===== src/rtl/res_drain_pkg.sv =====
// Shared types and default constants for the result-memory drain block.
//   state_t     : drain controller states
//   DATA_W      : default result word width
//   ADDR_W      : default result-memory address width
//   SKID_DEPTH  : entries in the output skid buffer (covers 1-cycle read latency)
package res_drain_pkg;

  localparam int DATA_W     = 16;
  localparam int ADDR_W     = 4;
  localparam int SKID_DEPTH = 2;

  typedef enum logic [1:0] {
    IDLE = 2'd0,
    RUN  = 2'd1,
    FIN  = 2'd2
  } state_t;

endpackage


===== src/rtl/res_mem_drain_if.sv =====
// Valid/ready stream carrying drained result words.
//   outValidOut : word valid (source -> sink)
//   outReadyIn  : sink ready (sink -> source)
//   outDataOut  : result word
//   outIdxOut   : result-memory index the word was read from
//   outLastOut  : marks the final word of a drain
// master = drain side, slave = consumer side.
interface res_mem_drain_if #(
  parameter int DATA_W = 16,
  parameter int ADDR_W = 4
);
  logic              outValidOut;
  logic              outReadyIn;
  logic [DATA_W-1:0] outDataOut;
  logic [ADDR_W-1:0] outIdxOut;
  logic              outLastOut;

  modport master (
    output outValidOut, outDataOut, outIdxOut, outLastOut,
    input  outReadyIn
  );

  modport slave (
    input  outValidOut, outDataOut, outIdxOut, outLastOut,
    output outReadyIn
  );
endinterface


===== src/rtl/res_mem_drain_skid_fifo.sv =====
// drain_skid_fifo: 2-entry FIFO absorbing words already in flight from the
// result memory when the sink stalls.
//   clk, rst   : clock, synchronous active-high reset (flushes pointers/count)
//   push/push_data : write one entry
//   pop        : remove head entry (caller guarantees count != 0)
//   count      : current occupancy 0..2
//   head_data  : payload at the head, meaningful only while count != 0
module drain_skid_fifo
  import res_drain_pkg::*;
#(
  parameter int W = 21
) (
  input  logic         clk,
  input  logic         rst,
  input  logic         push,
  input  logic [W-1:0] push_data,
  input  logic         pop,
  output logic [1:0]   count,
  output logic [W-1:0] head_data
);

  logic [W-1:0] mem_reg [SKID_DEPTH];
  logic         wr_ptr_reg;
  logic         rd_ptr_reg;
  logic [1:0]   count_reg;

  // Storage needs no reset; validity is tracked by count_reg alone.
  for (genvar gi = 0; gi < SKID_DEPTH; gi++) begin : g_entry
    always_ff @(posedge clk) begin
      if (push && (wr_ptr_reg == 1'(gi))) begin
        mem_reg[gi] <= push_data;
      end
    end
  end

  always_ff @(posedge clk) begin
    if (rst) begin
      wr_ptr_reg <= 1'b0;
      rd_ptr_reg <= 1'b0;
      count_reg  <= 2'd0;
    end else begin
      if (push) wr_ptr_reg <= ~wr_ptr_reg;
      if (pop)  rd_ptr_reg <= ~rd_ptr_reg;
      count_reg <= count_reg + 2'(push) - 2'(pop);
    end
  end

  assign count     = count_reg;
  assign head_data = mem_reg[rd_ptr_reg];

endmodule


===== src/rtl/res_mem_drain.sv =====
// res_mem_drain: after a computation, reads DEPTH words from the PE array's
// result memory and streams them out in address order. Reads are throttled so
// that buffered + in-flight words never exceed the skid depth, which keeps
// 1 word/cycle under continuous ready while tolerating arbitrary stalls.
//   clk, rst      : clock, synchronous active-high reset
//   startIn       : start pulse, accepted only in IDLE
//   memRdEnOut    : result-memory read enable
//   memRdAddrOut  : result-memory read address
//   memRdDataIn   : read data, valid the cycle after memRdEnOut
//   stream        : output word stream (res_mem_drain_if.master)
//   busyOut       : drain in progress
//   doneOut       : 1-cycle pulse after the last transfer
//   checksumOut   : running sum of transferred words (only with
//                   RES_DRAIN_CHECKSUM_EN defined)
module res_mem_drain #(
  parameter int N      = 4,
  parameter int DEPTH  = N * N,
  parameter int DATA_W = res_drain_pkg::DATA_W,
  parameter int ADDR_W = res_drain_pkg::ADDR_W
) (
  input  logic               clk,
  input  logic               rst,
  input  logic               startIn,
  output logic               memRdEnOut,
  output logic [ADDR_W-1:0]  memRdAddrOut,
  input  logic [DATA_W-1:0]  memRdDataIn,
  res_mem_drain_if.master    stream,
  output logic               busyOut,
  output logic               doneOut
`ifdef RES_DRAIN_CHECKSUM_EN
  ,
  output logic [DATA_W-1:0]  checksumOut
`endif
);
  import res_drain_pkg::*;

  localparam int W = 1 + ADDR_W + DATA_W;
  localparam logic [ADDR_W:0]   DEPTH_C  = (ADDR_W + 1)'(DEPTH);
  localparam logic [ADDR_W-1:0] LAST_IDX = ADDR_W'(DEPTH - 1);

  state_t            state_reg;
  logic [ADDR_W:0]   issue_cnt_reg;     // one extra bit so DEPTH itself is representable
  logic              inflight_reg;
  logic [ADDR_W-1:0] inflight_idx_reg;

  logic [1:0]        fifo_count;
  logic [W-1:0]      head_data;
  logic              head_valid;
  logic              head_last;
  logic              pop;
  logic              rd_en;
  logic [2:0]        occ_after_pop;

  assign head_valid = (fifo_count != 2'd0);
  assign head_last  = head_data[W-1];
  assign pop        = head_valid && stream.outReadyIn;

  // Occupancy the buffer would reach if nothing new were issued this cycle;
  // issuing only below SKID_DEPTH guarantees the returning word has a slot.
  assign occ_after_pop = 3'(fifo_count) + 3'(inflight_reg) - 3'(pop);
  assign rd_en = (state_reg == RUN) && (issue_cnt_reg < DEPTH_C) &&
                 (occ_after_pop < 3'(SKID_DEPTH));

  always_ff @(posedge clk) begin
    if (rst) begin
      state_reg        <= IDLE;
      issue_cnt_reg    <= '0;
      inflight_reg     <= 1'b0;
      inflight_idx_reg <= '0;
    end else begin
      inflight_reg <= rd_en;
      if (rd_en) begin
        inflight_idx_reg <= issue_cnt_reg[ADDR_W-1:0];
        issue_cnt_reg    <= issue_cnt_reg + 1'b1;
      end
      case (state_reg)
        IDLE: begin
          if (startIn) begin
            state_reg     <= RUN;
            issue_cnt_reg <= '0;
          end
        end
        RUN: begin
          if (pop && head_last) state_reg <= FIN;
        end
        FIN:     state_reg <= IDLE;
        default: state_reg <= IDLE;
      endcase
    end
  end

  // Return path: data arrives one cycle after issue and is tagged with the
  // address it came from. A reset clears inflight_reg, discarding stale data.
  drain_skid_fifo #(.W(W)) u_skid (
    .clk       (clk),
    .rst       (rst),
    .push      (inflight_reg),
    .push_data ({(inflight_idx_reg == LAST_IDX), inflight_idx_reg, memRdDataIn}),
    .pop       (pop),
    .count     (fifo_count),
    .head_data (head_data)
  );

  assign memRdEnOut   = rd_en;
  assign memRdAddrOut = rd_en ? issue_cnt_reg[ADDR_W-1:0] : '0;

  // Payload outputs are forced to zero when empty so a flushed buffer shows
  // nothing; while valid they come straight from the (stable) head entry.
  assign stream.outValidOut = head_valid;
  assign stream.outDataOut  = head_valid ? head_data[DATA_W-1:0] : '0;
  assign stream.outIdxOut   = head_valid ? head_data[DATA_W +: ADDR_W] : '0;
  assign stream.outLastOut  = head_valid && head_last;

  assign busyOut = (state_reg == RUN);
  assign doneOut = (state_reg == FIN);

`ifdef RES_DRAIN_CHECKSUM_EN
  logic [DATA_W-1:0] checksum_reg;

  always_ff @(posedge clk) begin
    if (rst) begin
      checksum_reg <= '0;
    end else if ((state_reg == IDLE) && startIn) begin
      checksum_reg <= '0;
    end else if (pop) begin
      checksum_reg <= checksum_reg + head_data[DATA_W-1:0];
    end
  end

  assign checksumOut = checksum_reg;
`endif

endmodule


===== src/flat_wrapper.sv =====
// flat-port wrapper written by rule: the top's interface ports become plain ports
module res_mem_drain_flat import res_drain_pkg::*;
#(
  parameter int N      = 4,
  parameter int DEPTH  = N * N,
  parameter int DATA_W = res_drain_pkg::DATA_W,
  parameter int ADDR_W = res_drain_pkg::ADDR_W
)
  (clk, rst, startIn, memRdEnOut, memRdAddrOut, memRdDataIn, busyOut, doneOut, stream_outValidOut, stream_outDataOut, stream_outIdxOut, stream_outLastOut, stream_outReadyIn);
  res_mem_drain_if #(.DATA_W(DATA_W), .ADDR_W(ADDR_W)) stream_i ();
  input  logic clk;
  input  logic rst;
  input  logic startIn;
  output logic memRdEnOut;
  output logic [ADDR_W-1:0] memRdAddrOut;
  input  logic [DATA_W-1:0] memRdDataIn;
  output logic busyOut;
  output logic doneOut;
  output wire logic [$bits(stream_i.outValidOut)-1:0] stream_outValidOut;
  output wire logic [$bits(stream_i.outDataOut)-1:0] stream_outDataOut;
  output wire logic [$bits(stream_i.outIdxOut)-1:0] stream_outIdxOut;
  output wire logic [$bits(stream_i.outLastOut)-1:0] stream_outLastOut;
  input wire logic [$bits(stream_i.outReadyIn)-1:0] stream_outReadyIn;
  assign stream_outValidOut = stream_i.outValidOut;
  assign stream_outDataOut = stream_i.outDataOut;
  assign stream_outIdxOut = stream_i.outIdxOut;
  assign stream_outLastOut = stream_i.outLastOut;
  assign stream_i.outReadyIn = stream_outReadyIn;
  res_mem_drain #(.N(N), .DEPTH(DEPTH), .DATA_W(DATA_W), .ADDR_W(ADDR_W)) u_core (.clk(clk), .rst(rst), .startIn(startIn), .memRdEnOut(memRdEnOut), .memRdAddrOut(memRdAddrOut), .memRdDataIn(memRdDataIn), .stream(stream_i), .busyOut(busyOut), .doneOut(doneOut));
endmodule

===== config.mk =====
export PLATFORM = ihp-sg13g2
export DESIGN_NAME = res_mem_drain_flat
export DESIGN_NICKNAME = d
export VERILOG_FILES = /design/src/rtl/res_drain_pkg.sv /design/src/rtl/res_mem_drain_if.sv /design/src/rtl/res_mem_drain_skid_fifo.sv /design/src/rtl/res_mem_drain.sv /design/src/flat_wrapper.sv
export SDC_FILE = /design/constraint.sdc
export NUM_CORES = 1
export LEC_CHECK = 0
export BUFFER_PORTS_ARGS = -buffer_cell sg13g2_buf_2
export CAP_MARGIN = 20
export CELL_PAD_IN_SITES_DETAIL_PLACEMENT = 1
export CELL_PAD_IN_SITES_GLOBAL_PLACEMENT = 1
export CORE_MARGIN = 24
export CORE_UTILIZATION = 25
export CTS_BUF_LIST = sg13g2_buf_8
export DETAILED_ROUTE_END_ITERATION = 7
export PLACE_DENSITY = 0.45
export SYNTH_ARGS = -nofsm -noshare
export SYNTH_HDL_FRONTEND = slang
export SYNTH_HIERARCHICAL = 1
export SYNTH_SLANG_ARGS = --single-unit

===== constraint.sdc =====
create_clock -name clk -period 3.9 [get_ports clk]
set_clock_uncertainty 0.2 [all_clocks]
set_input_delay 0.39 -clock clk [delete_from_list [all_inputs] [get_ports clk]]
set_output_delay 0.39 -clock clk [all_outputs]
set_load 0.05 [all_outputs]

==> results.md, run 1 <==
* Power Density at 349 mW/mm²
* Pins Over Slew Limit at 0
* Cells on Worst Hold Path at 1
* # fillers at 1349
* Vias in the first global route at 2115
* DRC at 0
* N_diodes at 0
* Part of the cycle the worst path needs at 0.532
* Gate Count Post-Synth at 225
* Routed length per placed instance at 26.8 µm
* CTS tree: built
* Hold path endpoint: u_core/state_reg[0]$_SDFFE_PP0P_
* I/O Buffers at 48
* Most used flip-flop cell after synthesis: dfrbpq_1
* Failing checks: fanout limit
* Clock power share at 0.230
* Post-cts sizing count at 0
* Max reg flops at 42
* Clock transition at the registers of the reported paths at 0.03 ns
* Layout Cells excl Fill at 354
* Clock Path Buffers at 2
* Kind of end point of the critical path: output pin
* Max cap viols at 0
* Unrepaired setup endpoints after global routing: false
* Sequential share of power at 0.505
* Relative slew slack at 0.850
* Post-synthesis register bit count at 59
* Setup CP Type: reg -> out
* Startpoint Class: flip-flop
* Ys Warns at 5
* Hold Vio Cnt, Final at 0
* Sw power at 0.561 mW
* DRT Pass-1 Iters at 3
* Cell area after synthesis at 0.00503 mm²
* Yosys cell types at 31
* Drt initial violations at 26
* Die Y at 190 µm
* Worst endpoint data arrival time at 1.48 ns
* Htree depth at 4
* Clk sinks at 59
* Cell depth of the worst setup path at 7
* Die width at 190 µm
* GPL Wtd Cong at 0.500
* WL final at 9490 µm
* Post-CTS Setup Bufs at 0
* All-layer global routing usage at 0.0377
* Commonest cells post-synth: mux2_1, dfrbpq_1, and2_1
* Grt total ovfl at 0
* Fin crit period at 2.07 ns
* Crit-path leading delay family: simple AND/OR/NAND/NOR gates
* Final nets at 371
* Worst setup margin at 1.83 ns
* R2r worst-path depth at 4
* Site Rows at 36
* Max-fanout violation count at 1
* Core area at 0.0193 mm²
* Area leader, netlist: dfrbpq_1
* Hold Crit Class: reg -> reg
* Launch point of the worst reg-to-reg path: u_core/inflight_reg$_SDFF_PP0_
* Top cell type's share of synthesized area at 0.575
* Worst path max stage delay at 0.37 ns
* Setup TNS at 0 ns
* Antenna-violating nets left at 0
* Most numerous cell in the Yosys netlist: mux2_1
* Critical path cell sequence: nor2b_1 > o21ai_1 > nand3_1 > inv_4 > nand2_1 > inv_1 > buf_2
* Area grow syn2layout at 24.5%
* Worst Tran Pin Value at 0.376 ns
* Clock latency on the worst-skew pair at 0.22 ns
* R2r endpoint: u_core/u_skid/mem_reg[0][14]$_DFFE_PP_
* Crit path max fanout at 8
* Logic pwr share at 0.265
* Layout cell share with drive strength beyond 1 at 0.201
* # IOs at 49
* Outcome: finished, violations left
* Seq/Total Area, Yosys at 0.575
* Global-route wire length before repair at 14700 µm
* Critical path's slowest cell: nand3_1
* Setup violators final at 0
* Max Freq at 0.482 GHz
* Reg2reg setup slack at 2.35 ns
* Die footprint at 0.0360 mm²
* Leakage at 820 nW
* Placed Cells at 332
* Max VDD drop at 2.70 mV
* Hold_sp: u_core/state_reg[1]$_SDFFE_PP0P_
* Total number of vias at 1813
* Switch share at 0.257
* Clock root buffer: buf_8
* CTS Hold Buffers Added at 0
* TAP cells at 0
* Internal power at 1.62 mW
* Pin count of the biggest net entering global routing at 17
* Syn Area/Cell at 22.3 µm²
* CP required at 3.31 ns
* Top cells by area, synth: dfrbpq_1, mux2_1, and2_1
* Detailed Place HPWL at 7180 µm
* Place WS at 1.90 ns
* WP buf/inv at 3
* Initial antenna violation count at 0
* Total CTS buffers at 17
* Starting Density at 0.261
* Vias per cell at 5.12
-- per-stage QoR --
| step | utilization | cell area, µm² | power [mW] | hold WS (ns) |
|---|---|---|---|---|
| 3_3_place_gp | 0.303 | 5830 | 1.71 | 0.0722 |
| 2_1_floorplan | - | 5440 | 1.55 | 0.0556 |
| 6_report | 0.325 | 6260 | 2.18 | 0.0794 |
| 5_1_grt | 0.325 | 6260 | 2.30 | 0.0969 |
| 3_5_place_dp | 0.303 | 5830 | 1.71 | 0.0689 |
| 4_1_cts | 0.325 | 6260 | 2.22 | 0.0793 |
-- power by group through the flow --
stage	Combinational [mW]	Sequential (mW)	Clock (mW)
finish	0.579	1.10	0.503
floorplan	0.459	1.09	0
detailed placement	0.594	1.11	0
CTS	0.598	1.11	0.520
global placement	0.595	1.11	0
global route	0.634	1.12	0.549
-- routing by layer --
layer | up-vias | GRT usage | wire [µm]
Metal5 | - | 0 | 0
Metal4 | 0 | 0 | 56
Metal1 | 1004 | - | -
Metal2 | 805 | 0.0871 | 4990
Metal3 | 4 | 0.0658 | 4450
-- cell type report --
cell class | count | area, µm² | share of cell area
sequential | 59 | 2890 | 0.462
timing repair buffer | 61 | 530 | 0.0846
clock buffer | 17 | 401 | 0.0641
clock inverter | 5 | 27.2 | 0.00435
tie | 59 | 428 | 0.0684
multi-input combinational | 146 | 1940 | 0.310
inverter | 7 | 43.5 | 0.00696
-- cell families (layout without fill, tap and decap cells) --
| kind of cell | count (synthesis) | count (layout) | share of synthesized area |
|---|---|---|---|
| AOI/OAI and AO/OA | 13 | 13 | 0.0245 |
| xor gates and xnor gates | 7 | 7 | 0.0202 |
| muxes | 64 | 64 | 0.231 |
| other | 2 | 59 | 0.00289 |
| and+or+nand+nor | 62 | 62 | 0.110 |
| DFF | 59 | 59 | 0.575 |
| buffers and inverters | 18 | 90 | 0.0361 |
-- layout by cell type, fill, tap and decap left out, drive strengths merged, types with 2 or more instances in the layout --
cell / instances
dfrbpq: 59
nand2: 12
tiehi: 59
nor2b: 6
a21oi: 7
nor2: 12
nand4: 2
xor2: 3
nor3: 2
inv: 12
buf: 78
and2: 22
o21ai: 4
xnor2: 4
mux2: 64
-- worst reg2reg max path, stage by stage (launching register included) --
cell and delay, ns:
dfrbpq_1 0.28, nor2b_2 0.29, buf_1 0.21, buf_1 0.23, mux2_2 0.22
-- how the worst max path moves through the flow --
| stage | from | end | slack (ns) |
|---|---|---|---|
| after detailed placement | stream_outReadyIn | memRdAddrOut[2] | 1.90 |
| after global placement | stream_outReadyIn | memRdAddrOut[1] | 2.01 |
| after floorplan | stream_outReadyIn | memRdAddrOut[1] | 2.24 |
| final | u_core/inflight_reg$_SDFF_PP0_ | memRdAddrOut[2] | 1.83 |
| after global routing | u_core/inflight_reg$_SDFF_PP0_ | memRdAddrOut[2] | 1.66 |
| after CTS | u_core/inflight_reg$_SDFF_PP0_ | memRdAddrOut[2] | 1.80 |
Note: power is estimated with default switching activity, not from simulation.
==> inputs of run 2 (changes only) <==
Clock period 3.9 ns to 2 ns, I/O delays scaled along.
==> results.md, run 2 (synthesis gave the netlist of run 1 again) <==
* Setup violators final at 0
* Switch share at 0.255
* Fin crit period at 1.75 ns
* R2r worst-path depth at 6
* Clock Path Buffers at 2
* FF+latch area at 0.00289 mm²
* N_diodes at 0
* Internal power at 3.18 mW
* Clock power share at 0.228
* Highest metal used: Metal4
* Clk sinks at 59
* Metal3 WL post-DR at 4360 µm
* Sequential share of power at 0.504
* Final nets at 388
* Hold Crit Class: in -> reg
* Hold Vio Cnt, Final at 0
* Place WS at 0.601 ns
* R2r endpoint: u_core/issue_cnt_reg[2]$_SDFF_PP0_
* Max-fanout violation count at 1
* Part of the cycle the worst path needs at 0.874
* Cell depth of the worst setup path at 9
* Startpoint Class: primary input
* Detailed Place HPWL at 7210 µm
* Sw power at 1.09 mW
* Clock latency on the worst-skew pair at 0.22 ns
* Placed Cells at 331
* Critical path startpoint: stream_outReadyIn
* DRC at 0
* Site Rows at 36
* I/O Buffers at 48
* Die footprint at 0.0360 mm²
* Setup CP Type: in -> out
* Drt initial violations at 33
* Most frequent cells in the layout: mux2_1, dfrbpq_1, tiehi
* Hold WS at 0.0280 ns
* Power Density at 652 mW/mm²
* Total number of vias at 1854
* DRT Pass-1 Iters at 5
* Failing checks: fanout limit
* WP buf/inv at 6
* Relative slew slack at 0.888
* Launch point of the worst reg-to-reg path: u_core/inflight_reg$_SDFF_PP0_
* Grt total ovfl at 0
* Starting Density at 0.261
* End of the critical path: memRdAddrOut[1]
* Vias per cell at 5.00
* Initial antenna violation count at 0
* # IOs at 49
* Die Y at 190 µm
* Die width at 190 µm
* Critical path cell sequence: dlygate4sd3_1 > buf_2 > inv_1 > o21ai_1 > nand3_1 > inv_4 > nand2_1 > inv_1 > buf_2
* Worst endpoint data arrival time at 1.35 ns
* Clock root buffer: buf_8
* WL final at 9460 µm
* Pins Over Slew Limit at 0
* GPL Wtd Cong at 0.498
* Final core utilization at 0.340
* Metal4 routed WL at 9 µm
* Leakage at 806 nW
* Worst Tran Pin Value at 0.280 ns
* Total CTS buffers at 17
* Global-route wire length before repair at 14900 µm
* Layout cell share with drive strength beyond 1 at 0.197
* Crit path max fanout at 5
* Antenna-violating nets left at 0
* Htree depth at 4
* All-layer global routing usage at 0.0377
* CTS tree: built
* Final Instance Area at 0.00655 mm²
* Tot Pwr at 4.27 mW
* Post-cts sizing count at 0
* Vias in the first global route at 2197
* Area of the multi-input gates at 0.00194 mm²
* Wire length on Metal2 at 5090 µm
* Max reg flops at 42
* Logic pwr share at 0.268
* Post-DP Area at 0.00583 mm²
* # fillers at 1339
* Outcome: finished, violations left
* Max cap viols at 0
* Unrepaired setup endpoints after global routing: false
* Critical path's slowest cell: dlygate4sd3_1
* Kind of end point of the critical path: output pin
* Reg2reg setup slack at 0.61 ns
* Max Freq at 0.572 GHz
* Worst path max stage delay at 0.34 ns
* Most common cell after layout, fill and taps aside: mux2_1
* Worst setup margin at 0.252 ns
* Routed length per placed instance at 25.5 µm
* Core area at 0.0193 mm²
* Pin count of the biggest net entering global routing at 17
* Layout Cells excl Fill at 371
* Clock transition at the registers of the reported paths at 0.03 ns
* Crit-path leading delay family: buffers and inverters
* TAP cells at 0
* CP required at 1.60 ns
* Setup TNS at 0 ns
* Max VDD drop at 3.51 mV
* Area grow syn2layout at 30.3%
[run 2: layout make-up]
cell class	count	area share
clock inverter	5	0.00416
multi-input combinational	146	0.296
tie	59	0.0654
inverter	7	0.00665
timing repair buffer	78	0.125
clock buffer	17	0.0612
sequential	59	0.441
[run 2: power groups by stage]
stage               sequential (mW)  combinational, mW  clock, mW
floorplan                      2.12              0.895          0
global placement               2.17               1.15          0
detailed placement             2.17               1.15          0
CTS                            2.16               1.18       1.01
global route                   2.19               1.25       1.07
finish                         2.15               1.14      0.976
[run 2: what timing repair did]
item                      CTS  global route
setup buffers               0             0
hold buffers               18             0
hold endpoints to repair   35             0
[run 2: how the worst min path moves through the flow]
stage                                startpoint                                to  slack (ns)  depth (start not counted)
6_report                                startIn  u_core/state_reg[0]$_SDFFE_PP0P_        0.03                          4
3_3_place_gp   u_core/state_reg[1]$_SDFFE_PP0P_  u_core/state_reg[0]$_SDFFE_PP0P_        0.08                          1
2_1_floorplan  u_core/state_reg[1]$_SDFFE_PP0P_  u_core/state_reg[0]$_SDFFE_PP0P_        0.06                          1
4_1_cts                                 startIn  u_core/state_reg[0]$_SDFFE_PP0P_       0.005                          4
3_5_place_dp   u_core/state_reg[1]$_SDFFE_PP0P_  u_core/state_reg[0]$_SDFFE_PP0P_        0.07                          1
5_1_grt                                 startIn  u_core/state_reg[0]$_SDFFE_PP0P_        0.02                          4
[run 2: metal layers]
metal   GRT usage  vias up
Metal2     0.0875      817
Metal5          0        -
Metal1          -     1035
Metal3     0.0654        2
Metal4          0        0
[run 2: worst register-to-register path, delay by kind of cell, from the launching register on]
kind,cells,stage delay (ns)
AO/OA/AOI/OAI,2,0.20
buffers and inverters,1,0.16
flip-flops,1,0.25
AND/OR/NAND/NOR,3,0.44
==> inputs of run 3 (changes only) <==
Settings changed: CORE_UTILIZATION 25 to 48, PLACE_DENSITY 0.45 to 0.8.
==> results.md, run 3 (synthesis gave the netlist of run 1 again) <==
* GPL Wtd Cong at 0.481
* Final Instance Area at 0.00656 mm²
* TAP cells at 0
* Internal power at 3.18 mW
* Worst path max stage delay at 0.35 ns
* Post-cts sizing count at 0
* Leakage at 229 nW
* Critical path cell sequence: dlygate4sd3_1 > buf_2 > inv_1 > o21ai_1 > nand3_1 > inv_4 > nand2_1 > inv_1 > buf_2
* Unrepaired setup endpoints after global routing: false
* Post-DP Area at 0.00584 mm²
* Vias per cell at 4.98
* Detailed Place HPWL at 6710 µm
* Hold Crit Class: in -> reg
* Relative slew slack at 0.900
* Hold Vio Cnt, Final at 0
* Outcome: finished, violations left
* Total CTS buffers at 17
* Pins Over Slew Limit at 0
* Max Freq at 0.560 GHz
* Metal4 Usage GRT at 0
* Clk sinks at 59
* Sequential share of power at 0.504
* Most frequent cells in the layout: mux2_1, dfrbpq_1, tiehi
* WL final at 8960 µm
* Most common cell after layout, fill and taps aside: mux2_1
* Clock Path Buffers at 2
* DRT Pass-1 Iters at 4
* DRC at 0
* Setup TNS at 0 ns
* Switch share at 0.254
* Clock latency on the worst-skew pair at 0.22 ns
* CP required at 1.60 ns
* Die footprint at 0.0226 mm²
* CTS tree: built
* Part of the cycle the worst path needs at 0.893
* Setup CP Type: in -> out
* Logic pwr share at 0.272
* Power Density at 650 mW/mm²
* Layout cell share with drive strength beyond 1 at 0.190
* Sw power at 1.09 mW
* # fillers at 607
* Metal3 WL post-DR at 3590 µm
* Die width at 150 µm
* Die Y at 150 µm
* # IOs at 49
* Core area at 0.0100 mm²
* Pin count of the biggest net entering global routing at 17
* Worst Tran Pin Value at 0.250 ns
* Initial antenna violation count at 0
* All-layer global routing usage at 0.0586
* Startpoint Class: primary input
* I/O Buffers at 48
* Worst endpoint data arrival time at 1.39 ns
* Routed length per placed instance at 24.0 µm
* Antenna-violating nets left at 0
* Crit path max fanout at 5
* Vias in the first global route at 2109
* Clock power share at 0.224
* Failing checks: fanout limit
* Starting Density at 0.500
* Fin crit period at 1.79 ns
* Area grow syn2layout at 30.5%
* Setup violators final at 0
* Global-route wire length before repair at 14100 µm
* N_diodes at 0
* Clock transition at the registers of the reported paths at 0.03 ns
* Final nets at 390
* Max VDD drop at 5.92 mV
* Wire length on Metal2 at 5270 µm
* Grt total ovfl at 0
* Drt initial violations at 70
* Max-fanout violation count at 1
* Max cap viols at 0
* Metal2 Usage GRT at 0.160
* Top Usage Layer GRT: Metal2
* Metal3 usage at 0.0835
* Kind of end point of the critical path: output pin
* Clock root buffer: buf_8
* Max reg flops at 42
* Total number of vias at 1856
* Critical path's slowest cell: dlygate4sd3_1
* Site Rows at 26
* Htree depth at 4
* Metal4 routed WL at 97 µm
==> run 3: cell count changes in the layout (fill, tap and decap cells not counted) <==
cell,previous run,this run
buf_2,50,48
buf_1,10,14
==> run 3: worst max-delay path: cells and delay by family <==
family	cells	cell delay, ns
buffers and inverters	6	0.73
and+or+nand+nor	2	0.27
AOI/OAI and AO/OA	1	0.17
==> run 3: layer usage <==
| layer | share of wire | vias to the layer above |
|---|---|---|
| Metal1 | - | 1041 |
| Metal2 | 0.59 | 800 |
| Metal3 | 0.40 | 15 |
| Metal4 | 0.011 | 0 |
| Metal5 | 0 | - |
==> run 3: cell type report <==
type,count,area (µm²),share of cell area
clock buffer,17,401,0.0611
clock inverter,5,27.2,0.00415
inverter,7,43.5,0.00664
multi-input combinational,146,1940,0.296
sequential,59,2890,0.441
tie,59,428,0.0653
timing repair buffer,80,831,0.127
==> run 3: path summary, 6_finish.rpt <==
| check | slack [ns] | startpoint | end | depth (start not counted) |
|---|---|---|---|---|
| worst min register to register | 0.09 | u_core/state_reg[1]$_SDFFE_PP0P_ | u_core/state_reg[0]$_SDFFE_PP0P_ | 1 |
| worst min-delay path | 0.03 | startIn | u_core/state_reg[0]$_SDFFE_PP0P_ | 4 |
| worst max-delay path | 0.21 | stream_outReadyIn | memRdAddrOut[3] | 9 |
| worst max register to register | 0.56 | u_core/inflight_reg$_SDFF_PP0_ | u_core/issue_cnt_reg[2]$_SDFF_PP0_ | 6 |
==> run 3: power groups by stage <==
stage               sequential [mW]  clock (mW)  combinational, mW
floorplan                      2.12           0              0.895
global placement               2.16           0               1.13
detailed placement             2.17           0               1.15
CTS                            2.16       0.979               1.18
global route                   2.18        1.03               1.26
finish                         2.15       0.957               1.16
==> run 3: what timing repair did <==
action                    in CTS  in global routing
hold endpoints to repair      37                  0
hold buffers                  18                  0
setup buffers                  0                  0
==> run 3: per-stage QoR <==
| stage | std cells | total power, mW | hold slack (ns) | utilization | setup WS (ns) |
|---|---|---|---|---|---|
| floorplan | 282 | 3.02 | 0.0556 | - | 0.539 |
| global placement | 333 | 3.29 | 0.0792 | 0.581 | 0.584 |
| detailed placement | 333 | 3.32 | 0.0859 | 0.581 | 0.564 |
| CTS | 373 | 4.31 | 0.0173 | 0.653 | 0.229 |
| global route | 373 | 4.47 | 0.0138 | 0.653 | 0.112 |
| finish | 373 | 4.27 | 0.0302 | 0.653 | 0.215 |
